===== config.mk =====
export PLATFORM = ihp-sg13g2
export DESIGN_NAME = gpr_scoreboard
export DESIGN_NICKNAME = d
export VERILOG_FILES = /design/src/rtl/gpr_scoreboard_pkg.sv /design/src/rtl/sb_hazard_check.sv /design/src/rtl/gpr_scoreboard.sv
export SDC_FILE = /design/constraint.sdc
export NUM_CORES = 1
export LEC_CHECK = 0
export ABC_AREA = 1
export BUFFER_PORTS_ARGS = -buffer_cell sg13g2_buf_2
export CAP_MARGIN = 20
export CORE_ASPECT_RATIO = 2
export CORE_MARGIN = 30
export CORE_UTILIZATION = 49
export CTS_CLUSTER_SIZE = 8
export DETAILED_ROUTE_END_ITERATION = 10
export PLACE_DENSITY = 0.82
export SYNTH_ARGS = -nofsm -noshare
export SYNTH_HDL_FRONTEND = slang
export SYNTH_SLANG_ARGS = --single-unit

===== constraint.sdc =====
create_clock -name clk -period 3.9 [get_ports clk]
set_input_delay 0.585 -clock clk [delete_from_list [all_inputs] [get_ports clk]]
set_output_delay 0.585 -clock clk [all_outputs]
set_load 0.02 [all_outputs]

===== src/rtl/gpr_scoreboard_pkg.sv =====
// Shared constants for the GPR late-write scoreboard.
package gpr_scoreboard_pkg;

    // Register-file geometry shared with the rest of the core.
    localparam int GPR_ADDR_SPACE = 5;
    localparam int GPR_WIDTH      = 32;

    // Generic single-bit enable levels.
    localparam logic On  = 1'b1;
    localparam logic Off = 1'b0;

    // Scoreboard sizing.
    localparam int SB_NUM_GPR    = 32;
    localparam int SB_CNT_WIDTH  = 32;
    localparam int SB_PCNT_WIDTH = 6;

endpackage : gpr_scoreboard_pkg


===== src/rtl/sb_hazard_check.sv =====
// Combinational RAW/WAW check of the ID instruction against pending late
// writes. A late result being written back this cycle is treated as already
// resolved, because the register file is write-first.
module sb_hazard_check
    import gpr_scoreboard_pkg::*;
#(
    parameter int NUM_GPR = SB_NUM_GPR
) (
    input  logic [NUM_GPR-1:0]        pending,
    input  logic [GPR_ADDR_SPACE-1:0] rs1_addr,
    input  logic                      rs1_re,
    input  logic [GPR_ADDR_SPACE-1:0] rs2_addr,
    input  logic                      rs2_re,
    input  logic [GPR_ADDR_SPACE-1:0] rd_addr,
    input  logic                      rd_we,
    input  logic                      id_valid,
    input  logic                      id_flush,
    input  logic [GPR_ADDR_SPACE-1:0] wb_rd_addr,
    input  logic                      wb_late_we,
    output logic                      hazard_stall
);

    logic [NUM_GPR-1:0] eff;
    logic               raw;
    logic               waw;

    // Effective pending set: mask out the register retiring through WB now.
    always_comb begin
        // NOTE: assigning a default before the loop keeps every bit driven on
        // every path, so no latch can be inferred.
        eff = pending;
        for (int r = 0; r < NUM_GPR; r++) begin
            if (wb_late_we && (wb_rd_addr == GPR_ADDR_SPACE'(r))) begin
                eff[r] = 1'b0;
            end
        end
    end

    assign raw = (rs1_re & eff[rs1_addr]) | (rs2_re & eff[rs2_addr]);
    assign waw = rd_we & eff[rd_addr];

    assign hazard_stall = id_valid & ~id_flush & (raw | waw);

endmodule : sb_hazard_check


===== src/rtl/gpr_scoreboard.sv =====
// Scoreboard of GPRs awaiting a late (load/divider) result. Stalls ID on a
// RAW or WAW conflict with a pending late write and clears entries as those
// writes retire through WB.
module gpr_scoreboard
    import gpr_scoreboard_pkg::*;
#(
    parameter int NUM_GPR   = SB_NUM_GPR,
    parameter int CNT_WIDTH = SB_CNT_WIDTH
) (
    input  logic                      clk,
    input  logic                      rst_n,
    input  logic [GPR_ADDR_SPACE-1:0] id_rs1_addr,
    input  logic                      id_rs1_re,
    input  logic [GPR_ADDR_SPACE-1:0] id_rs2_addr,
    input  logic                      id_rs2_re,
    input  logic [GPR_ADDR_SPACE-1:0] id_rd_addr,
    input  logic                      id_rd_we,
    input  logic                      id_rd_late,
    input  logic                      id_valid,
    input  logic                      id_flush,
    input  logic [GPR_ADDR_SPACE-1:0] wb_rd_addr,
    input  logic                      wb_late_we,
    output logic                      hazard_stall,
    output logic [SB_PCNT_WIDTH-1:0]  pending_cnt,
    output logic [CNT_WIDTH-1:0]      stall_cycles
);

    // x0 is never tracked, so the state vector starts at bit 1.
    logic [NUM_GPR-1:1]       pending;
    logic [NUM_GPR-1:1]       pending_next;
    logic [NUM_GPR-1:0]       pending_vec;
    logic [SB_PCNT_WIDTH-1:0] cnt_next;
    logic                     issue;

    assign pending_vec = {pending, 1'b0};

    sb_hazard_check #(
        .NUM_GPR (NUM_GPR)
    ) u_hazard (
        .pending      (pending_vec),
        .rs1_addr     (id_rs1_addr),
        .rs1_re       (id_rs1_re),
        .rs2_addr     (id_rs2_addr),
        .rs2_re       (id_rs2_re),
        .rd_addr      (id_rd_addr),
        .rd_we        (id_rd_we),
        .id_valid     (id_valid),
        .id_flush     (id_flush),
        .wb_rd_addr   (wb_rd_addr),
        .wb_late_we   (wb_late_we),
        .hazard_stall (hazard_stall)
    );

    assign issue = id_valid & ~id_flush & ~hazard_stall;

    // Next pending set: a younger late producer setting a bit beats a WB clear
    // of the same bit; then count the resulting pending registers.
    always_comb begin
        pending_next = '0;
        cnt_next     = '0;
        for (int r = 1; r < NUM_GPR; r++) begin
            pending_next[r] =
                (issue & id_rd_we & id_rd_late & (id_rd_addr == GPR_ADDR_SPACE'(r))) |
                (pending[r] & ~(wb_late_we & (wb_rd_addr == GPR_ADDR_SPACE'(r))));
            cnt_next = cnt_next + SB_PCNT_WIDTH'(pending_next[r]);
        end
    end

    // Pending bits and their registered population count.
    always_ff @(posedge clk) begin
        // NOTE: state registers use non-blocking assignments so every flop
        // samples the pre-edge values regardless of statement order.
        if (!rst_n) begin
            // NOTE: the pending bits are control flags, not data storage, so
            // they must be reset; a stale bit would stall ID forever.
            pending     <= '0;
            pending_cnt <= '0;
        end else begin
            pending     <= pending_next;
            pending_cnt <= cnt_next;
        end
    end

    // Saturating count of cycles spent stalled.
    always_ff @(posedge clk) begin
        if (!rst_n) begin
            stall_cycles <= '0;
        end else if (hazard_stall && (stall_cycles != '1)) begin
            stall_cycles <= stall_cycles + CNT_WIDTH'(1);
        end
    end

endmodule : gpr_scoreboard


==> results of run 1 <==
## cell families (layout without fill, tap and decap cells)
family                 Yosys count  after routing  share of synthesized area
other                            2             69                    0.00138
buffers and inverters          148            560                     0.0984
flip-flops                      68             68                      0.316
AND/OR/NAND/NOR                586            586                      0.473
AO/OA/AOI/OAI                   76             76                     0.0741
XOR/XNOR                        27             27                     0.0372
## placed cells by master, fill, tap and decap left out, types with 7 or more instances in the layout
cell / Yosys / layout
a21oi_1: 39 / 30
a21oi_2: 14 / 23
buf_1: 10 / 294
buf_16: 0 / 18
buf_2: 5 / 93
buf_4: 6 / 9
buf_8: 5 / 12
dfrbpq_1: 68 / 68
inv_1: 104 / 110
inv_2: 13 / 18
nand2_1: 161 / 126
nand2_2: 46 / 81
nand3_1: 119 / 119
nand4_1: 7 / 7
nor2_1: 134 / 122
nor2_2: 17 / 29
nor2b_1: 30 / 23
nor2b_2: 6 / 13
nor3_1: 44 / 41
nor3_2: 6 / 9
o21ai_1: 16 / 16
tiehi: 1 / 68
xnor2_1: 21 / 21
## final cells by class
cell class,instances,area (um2),area share
Multi-Input combinational cell,689,6460,0.422
Timing Repair Buffer,409,3460,0.226
Sequential cell,68,3330,0.218
Clock buffer,17,749,0.0490
Inverter,122,737,0.0481
Tie cell,69,501,0.0327
Clock inverter,12,65.3,0.00427
## metal layers
metal | GRT usage | vias up | wire length (um)
Metal1 | - | 3822 | -
Metal2 | 0.251 | 3412 | 16100
Metal3 | 0.104 | 734 | 10600
Metal4 | 0.0296 | 26 | 6630
Metal5 | 0 | - | 71
## through the flow
stage	hold slack [ns]	TNS, ns
final	0.307	-1.56
after global routing	0.341	-2.89
after CTS	0.313	0
after detailed placement	0.306	-2.09
after global placement	0.300	-1.56
after floorplan	0.341	0
## power groups by stage
stage          Combinational (W)  Clock, W  Sequential, W
2_1_floorplan          0.0000837         0       0.000956
3_3_place_gp            0.000135         0       0.000956
3_5_place_dp            0.000136         0       0.000956
4_1_cts                 0.000150  0.000895       0.000947
5_1_grt                 0.000182  0.000930       0.000947
6_report                0.000169  0.000891       0.000947
## registers in the layout (all words and copies together) (netlist names)
name	cells
pending	31
stall_cycles	32
pending_cnt	5
## worst max path at each step
stage                          end  slack, ns
detailed placement  pending_cnt[3]      -0.48
global route        pending_cnt[2]      -0.52
global placement    pending_cnt[3]      -0.38
floorplan           pending_cnt[4]       0.19
CTS                 pending_cnt[3]      0.002
finish                 pending[16]      -0.42
## critical path, delay by kind of cell
| family | cells | cell delay (ns) |
|---|---|---|
| buffers and inverters | 35 | 2.57 |
| and+or+nand+nor | 13 | 1.12 |
| AOI/OAI and AO/OA | 2 | 0.19 |
## repair_timing
item | 4_1_cts | 5_1_grt
resized for setup | 49 | 62
pin swaps | 52 | 68
endpoints found under the hold margin | 0 | 0
setup endpoints to repair | 5 | 9
setup buffers | 39 | 54
==> results by group, run 1 <==
Outcome
  • Status: complete, but fails checks
  • Failing checks: fanout limit, setup timing

GRT
  • First-pass GRT wire length: 44.7 mm
  • Antenna violations before repair: 0
  • Gr usage total: 0.0917
  • Largest net degree at the start of global routing: 17
  • Grt total ovfl: 0
  • Vias in the first global route: 6778

Place
  • Gp weighted congestion: 0.590
  • Detailed placement HPWL: 23.7 mm
  • Port Buf Inserts: 66
  • Placed cell areas: 13300 um2
  • Place WS: -0.476 ns
  • Placed Cells: 1270

Power and ir drop
  • Peak supply drop: 5.49 mV
  • P_int: 0.00164 W
  • Comb power frac: 0.084
  • Final Total Pwr: 0.00201 W
  • Flop pwr share: 0.472
  • Power Dens Cells: 131 nW/um2
  • Psw: 0.000372 W
  • Clock network fraction of total power: 0.444
  • Leakage: 461 nW
  • Switching fraction of total power: 0.185

Layout
  • Final Core Density: 0.726
  • Layout cell share with drive strength beyond 1: 0.228
  • Ant diodes: 0
  • Finished Layout Cells: 1386
  • Filler cells: 1003
  • P&R area growth vs syn: 45.1%
  • Nets: 1405
  • Post-route design area: 15300 um2

Synthesis
  • Area of the mapped netlist: 10500 um2
  • Most frequent cell after synthesis: nand2_1
  • Yosys warns: 1
  • Sequential-to-total area share from yosys stat: 0.316
  • Syn Inst Count: 907
  • Cell variety after synth: 34
  • Share of the synthesized area in the top cell type: 0.316
  • #FFs+latches synth: 68
  • Top cells by count, synth: nand2_1, nor2_1, nand3_1
  • Cell taking the most area after synthesis: dfrbpq_1
  • Mean Syn Cell Area: 11.6 um2
  • Top_reg_cell synth: dfrbpq_1
  • Synth top area cells: dfrbpq_1, nand2_1, nand3_1, nor2_1, inv_1

STA
  • Slew Viols, Final: 0
  • Final Setup Violations: 6
  • RSZ-0062 raised after global routing: true
  • Max-fanout violation count: 1
  • Relative slew slack: 0.889
  • Fmax: 231 MHz
  • Final worst slack: -0.424 ns
  • Tcrit/Tclk final: 1.11
  • Post-layout minimum cycle time: 4.32 ns
  • Final Skew: 0.00646 ns
  • Final Hold Vio Count: 0
  • Slew of the pin with the lowest slew margin: 0.279 ns

Route
  • Initial drt markers: 908
  • Routed WL per cell: 24.1 um
  • WL final: 33.4 mm
  • Vias per cell: 5.77
  • Post-route ant nets: 0
  • First drt pass iteration count: 5
  • Vias after detailed routing: 7994
  • DRC viols: 0

Run
  • Max cap viols: 0

Clocking
  • Root buf cell: buf_8
  • Clock Pin Slew Worst Setup and Hold Paths: 0.03 ns
  • CTS sink cnt: 68
  • Clock Latency Late Sink: 0.30 ns
  • TritonCTS buffer count: 17
  • H-tree levels: 4
  • Clock buffer depth: 2
  • TritonCTS clock tree: done
  • Hold-fix buffers at CTS: 0

Min path
  • Worst min-delay path class: reg -> reg
  • Hold EP: stall_cycles[26]
  • Hold depth: 2
  • Hold_sp: stall_cycles[26]

Floorplanning
  • Die area: 43800 um2
  • Tap Cells: 0
  • Core footprint: 21100 um2
  • Die W: 164 um
  • Starting density of the core: 0.501
  • Rows: 54
  • Die height: 268 um
  • I/O Pins: 68

Setup path
  • Slowest CP cell: nor4_2
  • Critical path launch point type: primary input
  • Worst R2R Path Depth: 46
  • Crit path largest cell delay: 0.22 ns
  • R2R Setup Slk: 0.09 ns
  • CP required: 4.08 ns
  • Reg2reg end: pending[16]
  • R2R Path Start: pending[7]
  • Worst setup path start: wb_rd_addr[1]
  • Worst path most repeated cell: buf_1
  • Worst Setup End Kind: flip-flop
  • Crit Path Category: in -> reg
  • Crit Path Max Fanout: 5
  • Critical Path AT: 4.50 ns
Power figures use the tool's default switching activity.
==> run 2: changes to the inputs <==
--- a/config.mk
+++ b/config.mk
@@ -10,10 +10,12 @@
 export CAP_MARGIN = 20
 export CORE_ASPECT_RATIO = 2
 export CORE_MARGIN = 30
-export CORE_UTILIZATION = 49
+export CORE_UTILIZATION = 55
 export CTS_CLUSTER_SIZE = 8
 export DETAILED_ROUTE_END_ITERATION = 10
-export PLACE_DENSITY = 0.82
+export GPL_TIMING_DRIVEN = 0
+export PLACE_DENSITY = 0.9
+export SETUP_SLACK_MARGIN = 0.2
 export SYNTH_ARGS = -nofsm -noshare
 export SYNTH_HDL_FRONTEND = slang
 export SYNTH_SLANG_ARGS = --single-unit
==> run 2 against run 1 <==
  * The flow still finishes with violations (fanout limit, setup timing)
  * Total power down 0.41%
  * Cell count down 16%
  * Setup slack better by 0.049 ns
  * Design area down 11%
  * Clock skew up 0.0012 ns
  * Clock-buffer cell count unchanged
  * Sequential power about the same
  * Critical endpoint is now pending_cnt[3]
  * Largest cell class unchanged
==> results by group, run 2 (synthesized netlist as in run 1, its figures left out) <==
Floorplanning
  • Starting density of the core: 0.562
  • Rows: 51
  • Die W: 158 um
  • Die height: 256 um
  • I/O Pins: 68
  • Die area: 40400 um2
  • Tap Cells: 0
  • Core footprint: 18800 um2

Power and ir drop
  • Peak supply drop: 2.34 mV
  • Power Dens Cells: 146 nW/um2
  • Leakage: 415 nW

Route
  • WL final: 30.2 mm
  • Vias after detailed routing: 7030
  • Post-route ant nets: 0
  • Initial drt markers: 664
  • DRC viols: 0
  • First drt pass iteration count: 5
  • Vias per cell: 6.07
  • Routed WL per cell: 26.1 um

GRT
  • Antenna violations before repair: 0
  • Gr usage total: 0.101
  • First-pass GRT wire length: 44.0 mm
  • Largest net degree at the start of global routing: 17
  • Vias in the first global route: 6408
  • Grt total ovfl: 0

Setup path
  • CP required: 4.08 ns
  • Worst Setup End Kind: flip-flop
  • Worst R2R Path Depth: 41
  • Worst setup path start: wb_rd_addr[3]
  • Critical Path AT: 4.46 ns
  • Worst path most repeated cell: nand2_2
  • CP bufs+invs: 11
  • Reg2reg end: pending_cnt[3]
  • CP endpoint: pending_cnt[3]
  • Slowest CP cell: nand4_1
  • Crit Path Max Fanout: 8
  • R2R Setup Slk: 0.11 ns
  • Crit path largest cell delay: 0.18 ns
  • Family with the most delay on the worst path: simple AND/OR/NAND/NOR gates
  • Critical path launch point type: primary input
  • R2R Path Start: pending[4]
  • Crit Path Category: in -> reg
  • CP Depth: 41

Layout
  • Post-route design area: 13700 um2
  • Biggest regs: stall_cycles: 32 flops, pending: 31 flops, pending_cnt: 5 flops
  • Ant diodes: 0
  • P&R area growth vs syn: 29.7%
  • Final Core Density: 0.728
  • Commonest non-fill, non-tap cell in the layout: nand2_1
  • Most flop-heavy register: stall_cycles
  • Max reg flops: 32
  • Commonest non-fill, non-tap cells in the layout: nand2_1, nor2_1, nand3_1
  • Layout cell share with drive strength beyond 1: 0.238
  • Nets: 1177

Min path
  • Hold_sp: stall_cycles[26]
  • Worst min-delay path class: reg -> reg

STA
  • Final worst slack: -0.375 ns
  • RSZ-0062 raised after global routing: true
  • Final Skew: 0.00768 ns
  • Slew of the pin with the lowest slew margin: 0.271 ns
  • Relative slew slack: 0.892
  • Tcrit/Tclk final: 1.10
  • Max-fanout violation count: 1
  • WHS: 0.311 ns
  • Final Hold Vio Count: 0
  • Post-layout minimum cycle time: 4.28 ns
  • Final Setup Violations: 6
  • Fmax: 234 MHz
  • Sum Neg Setup Slack: -1.39 ns
  • Slew Viols, Final: 0

Outcome
  • Failing checks: fanout limit, setup timing
  • Status: complete, but fails checks

Run
  • Max cap viols: 0

Clocking
  • Root buf cell: buf_8
  • Hold-fix buffers at CTS: 0
  • TritonCTS clock tree: done
  • Clock Pin Slew Worst Setup and Hold Paths: 0.03 ns
  • Clock buffer depth: 2
  • CTS sink cnt: 68
  • TritonCTS buffer count: 17
  • Clock Latency Late Sink: 0.30 ns
  • H-tree levels: 4

Place
  • Port Buf Inserts: 57
  • Gp weighted congestion: 0.545
  • Detailed placement HPWL: 22.7 mm
  • Placed cell areas: 11700 um2
## run 2: cell count changes in the layout (fill, tap and decap cells not counted), moves of 3 or more
cell | previous run | this run
nor2b_2 | 13 | 8
buf_16 | 18 | 22
a21oi_1 | 30 | 35
buf_2 | 93 | 63
inv_1 | 110 | 113
buf_4 | 9 | 13
nor2b_1 | 23 | 28
buf_1 | 294 | 89
inv_2 | 18 | 15
a21oi_2 | 23 | 18
## run 2: metal layers
| metal | share of wire | vias to the layer above | wire [um] | GRT usage |
|---|---|---|---|---|
| Metal5 | 0.0020 | - | 59 | 0 |
| Metal4 | 0.20 | 16 | 6160 | 0.0523 |
| Metal3 | 0.32 | 601 | 9650 | 0.109 |
| Metal2 | 0.48 | 3041 | 14400 | 0.266 |
| Metal1 | - | 3372 | - | - |
## run 2: worst min-delay path by stage
stage	end	depth (start not counted)	slack, ns
global route	stall_cycles[31]	2	0.33
floorplan	stall_cycles[31]	2	0.34
CTS	stall_cycles[26]	2	0.31
global placement	stall_cycles[26]	2	0.30
detailed placement	stall_cycles[26]	2	0.30
finish	stall_cycles[26]	2	0.31
## run 2: area by class of cell
type	instances	area [um2]
multi-input cells	689	6390
fillers	872	5100
flip-flops and latches	68	3330
repair buffers	155	1570
clock buffers	17	749
inverters	122	731
tie cells	69	501
plain buffers	26	345
clock inverters	12	65.3
## run 2: report_power, final
part / internal [W] / total [W] / switching, W
combinational: 0.0000618 / 0.000160 / 0.0000982
clock: 0.000622 / 0.000892 / 0.000270
sequential: 0.000946 / 0.000947 / 0.000000728
total: 0.00163 / 0.00200 / 0.000369
## run 2: metrics by stage
stage,setup slack [ns],std cells,total power [W]
after floorplan,0.197,974,0.00104
after global placement,-0.795,1031,0.00107
after CTS,-0.177,1130,0.00200
after detailed placement,-1.36,1051,0.00108
final,-0.375,1158,0.00200
after global routing,-0.656,1158,0.00205
## run 2: worst min-delay path: stages, from the launching register on
cell and delay, ns:
dfrbpq_1 0.19, a21oi_1 0.05, nor3_1 0.03
## run 2: repair_timing
item	in CTS	in global routing
pin swaps	51	38
gates resized for setup	78	19
setup buffers	50	28
endpoints found under the setup margin	16	13
==> run 3: changes to the inputs <==
--- a/config.mk
+++ b/config.mk
@@ -15,6 +15,7 @@
 export DETAILED_ROUTE_END_ITERATION = 10
 export GPL_TIMING_DRIVEN = 0
 export PLACE_DENSITY = 0.9
+export REMOVE_ABC_BUFFERS = 1
 export SETUP_SLACK_MARGIN = 0.2
 export SYNTH_ARGS = -nofsm -noshare
 export SYNTH_HDL_FRONTEND = slang
==> run 3 against run 2 <==
  * The flow still finishes with violations (fanout limit, setup timing)
  * First-iteration DRC count rose by 9.2%
  * Global-route usage fell by 0.21 points
  * Register-to-register slack improved by 0.05 ns
  * Non-clock buffer count rose by 20
==> results by group, run 3 (synthesized netlist as in run 1, its figures left out) <==
Outcome
  • Status: complete, but fails checks
  • Failing checks: fanout limit, setup timing

Floorplanning
  • Die height: 256 um
  • Rows: 51
  • Starting density of the core: 0.562
  • I/O Pins: 68
  • Die area: 40400 um2
  • Tap Cells: 0
  • Die W: 158 um
  • Core footprint: 18800 um2

Setup path
  • Crit Path Max Fanout: 8
  • CP endpoint: pending_cnt[1]
  • Critical Path AT: 4.46 ns
  • CP required: 4.07 ns
  • Crit Path Category: in -> reg
  • R2R Setup Slk: 0.16 ns
  • Worst path most repeated cell: nand2_2
  • Critical path launch point type: primary input
  • Worst R2R Path Depth: 45
  • R2R Path Start: pending[7]
  • Slowest CP cell: xnor2_1
  • Reg2reg end: pending_cnt[1]
  • Worst Setup End Kind: flip-flop
  • CP bufs+invs: 17
  • Crit path largest cell delay: 0.21 ns
  • Worst setup path start: wb_rd_addr[4]
  • Family with the most delay on the worst path: simple AND/OR/NAND/NOR gates
  • CP Depth: 49

GRT
  • Vias in the first global route: 6323
  • Largest net degree at the start of global routing: 17
  • Gr usage total: 0.0992
  • First-pass GRT wire length: 43.4 mm
  • Antenna violations before repair: 0
  • Grt total ovfl: 0

STA
  • Final worst slack: -0.389 ns
  • Final Setup Violations: 6
  • Slew of the pin with the lowest slew margin: 0.383 ns
  • Fmax: 233 MHz
  • Final Skew: 0.00622 ns
  • Final Hold Vio Count: 0
  • Tcrit/Tclk final: 1.10
  • Relative slew slack: 0.847
  • Slew Viols, Final: 0
  • Max-fanout violation count: 1
  • RSZ-0062 raised after global routing: true
  • Post-layout minimum cycle time: 4.29 ns

Layout
  • Filler cells: 912
  • P&R area growth vs syn: 29.5%
  • Ant diodes: 0
  • Max reg flops: 32
  • Layout cell share with drive strength beyond 1: 0.235
  • Commonest non-fill, non-tap cell in the layout: nand2_1
  • Most flop-heavy register: stall_cycles
  • Register area: 3330 um2
  • Final Core Density: 0.727
  • Nets: 1197
  • Biggest regs: stall_cycles: 32 flops, pending: 31 flops, pending_cnt: 5 flops
  • Commonest non-fill, non-tap cells in the layout: nand2_1, nor2_1, nand3_1
  • Multi-input gate area: 6380 um2

Min path
  • Worst min-delay path class: reg -> reg
  • Hold_sp: stall_cycles[24]

Clocking
  • CTS sink cnt: 68
  • Hold-fix buffers at CTS: 0
  • Clock Pin Slew Worst Setup and Hold Paths: 0.03 ns
  • Root buf cell: buf_8
  • H-tree levels: 4
  • Clock Latency Late Sink: 0.30 ns
  • TritonCTS clock tree: done
  • Clock buffer depth: 2
  • TritonCTS buffer count: 17

Route
  • First drt pass iteration count: 5
  • Vias per cell: 5.98
  • Routed WL per cell: 25.3 um
  • Vias after detailed routing: 7041
  • Post-route ant nets: 0
  • Wl on Metal2: 14.1 mm
  • Initial drt markers: 725
  • Metal3 WL post-DR: 9.84 mm
  • Metal4 wire len: 5.83 mm
  • DRC viols: 0
  • WL final: 29.9 mm

Power and ir drop
  • Final Total Pwr: 0.00198 W
  • Peak supply drop: 2.11 mV
  • Power Dens Cells: 145 nW/um2
  • Leakage: 405 nW

Place
  • Gp weighted congestion: 0.548
  • Detailed placement HPWL: 22.0 mm
  • Port Buf Inserts: 66

Run
  • Max cap viols: 0
## run 3: cell count changes in the layout (fill, tap and decap cells not counted), moves of 2 or more
cell     change
nor2b_1      -4
nor2b_2      +4
buf_4        -7
buf_1       +18
nor2_2       -2
nand2_2      -2
buf_16       -3
nand2_1      +2
nor2_1       +2
buf_2       +13
## run 3: worst min-delay path: stages (launching register included)
cell,delay [ns]
dfrbpq_1,0.19
nor2_1,0.07
nor3_1,0.04
## run 3: worst min-delay path by stage
stage,to,slack (ns),depth (start not counted)
6_report,stall_cycles[24],0.32,2
5_1_grt,stall_cycles[31],0.35,2
4_1_cts,stall_cycles[24],0.33,2
3_5_place_dp,stall_cycles[26],0.31,2
3_3_place_gp,stall_cycles[26],0.30,2
2_1_floorplan,stall_cycles[31],0.34,2
## run 3: repair_timing
item                       in CTS  in global routing
cloned                          0                  0
pin swaps                      39                 42
setup buffers                  70                 35
setup endpoints to repair      15                 12
gates resized for setup        71                 30
## run 3: area by class of cell
| class | count | area share |
|---|---|---|
| multi-input cells | 689 | 0.467 |
| flip-flops and latches | 68 | 0.244 |
| repair buffers | 201 | 0.139 |
| clock buffers | 17 | 0.0548 |
| inverters | 122 | 0.0535 |
| tie cells | 69 | 0.0367 |
| clock inverters | 12 | 0.00478 |
## run 3: per-stage QoR
step / cells / setup WS (ns) / setup TNS [ns] / cell area, um2 / hold WS, ns
2_1_floorplan: 948 / -0.203 / -0.521 / 10700 / 0.341
3_3_place_gp: 1014 / -1.19 / -6.15 / 11300 / 0.298
3_5_place_dp: 1045 / -1.27 / -9.16 / 11500 / 0.314
4_1_cts: 1143 / -0.129 / -0.512 / 13300 / 0.325
5_1_grt: 1178 / -0.628 / -3.55 / 13700 / 0.353
6_report: 1178 / -0.389 / -1.84 / 13700 / 0.323
## run 3: power breakdown
part           total, W  internal [W]  switching (W)
clock network  0.000886      0.000622       0.000264
registers      0.000947      0.000946    0.000000768
logic          0.000149     0.0000527      0.0000966
## run 3: layer usage
layer,GRT usage,vias up,share of wire
Metal1,-,3415,-
Metal2,0.260,3035,0.47
Metal3,0.113,577,0.33
Metal4,0.0433,14,0.20
Metal5,0,-,0.0025
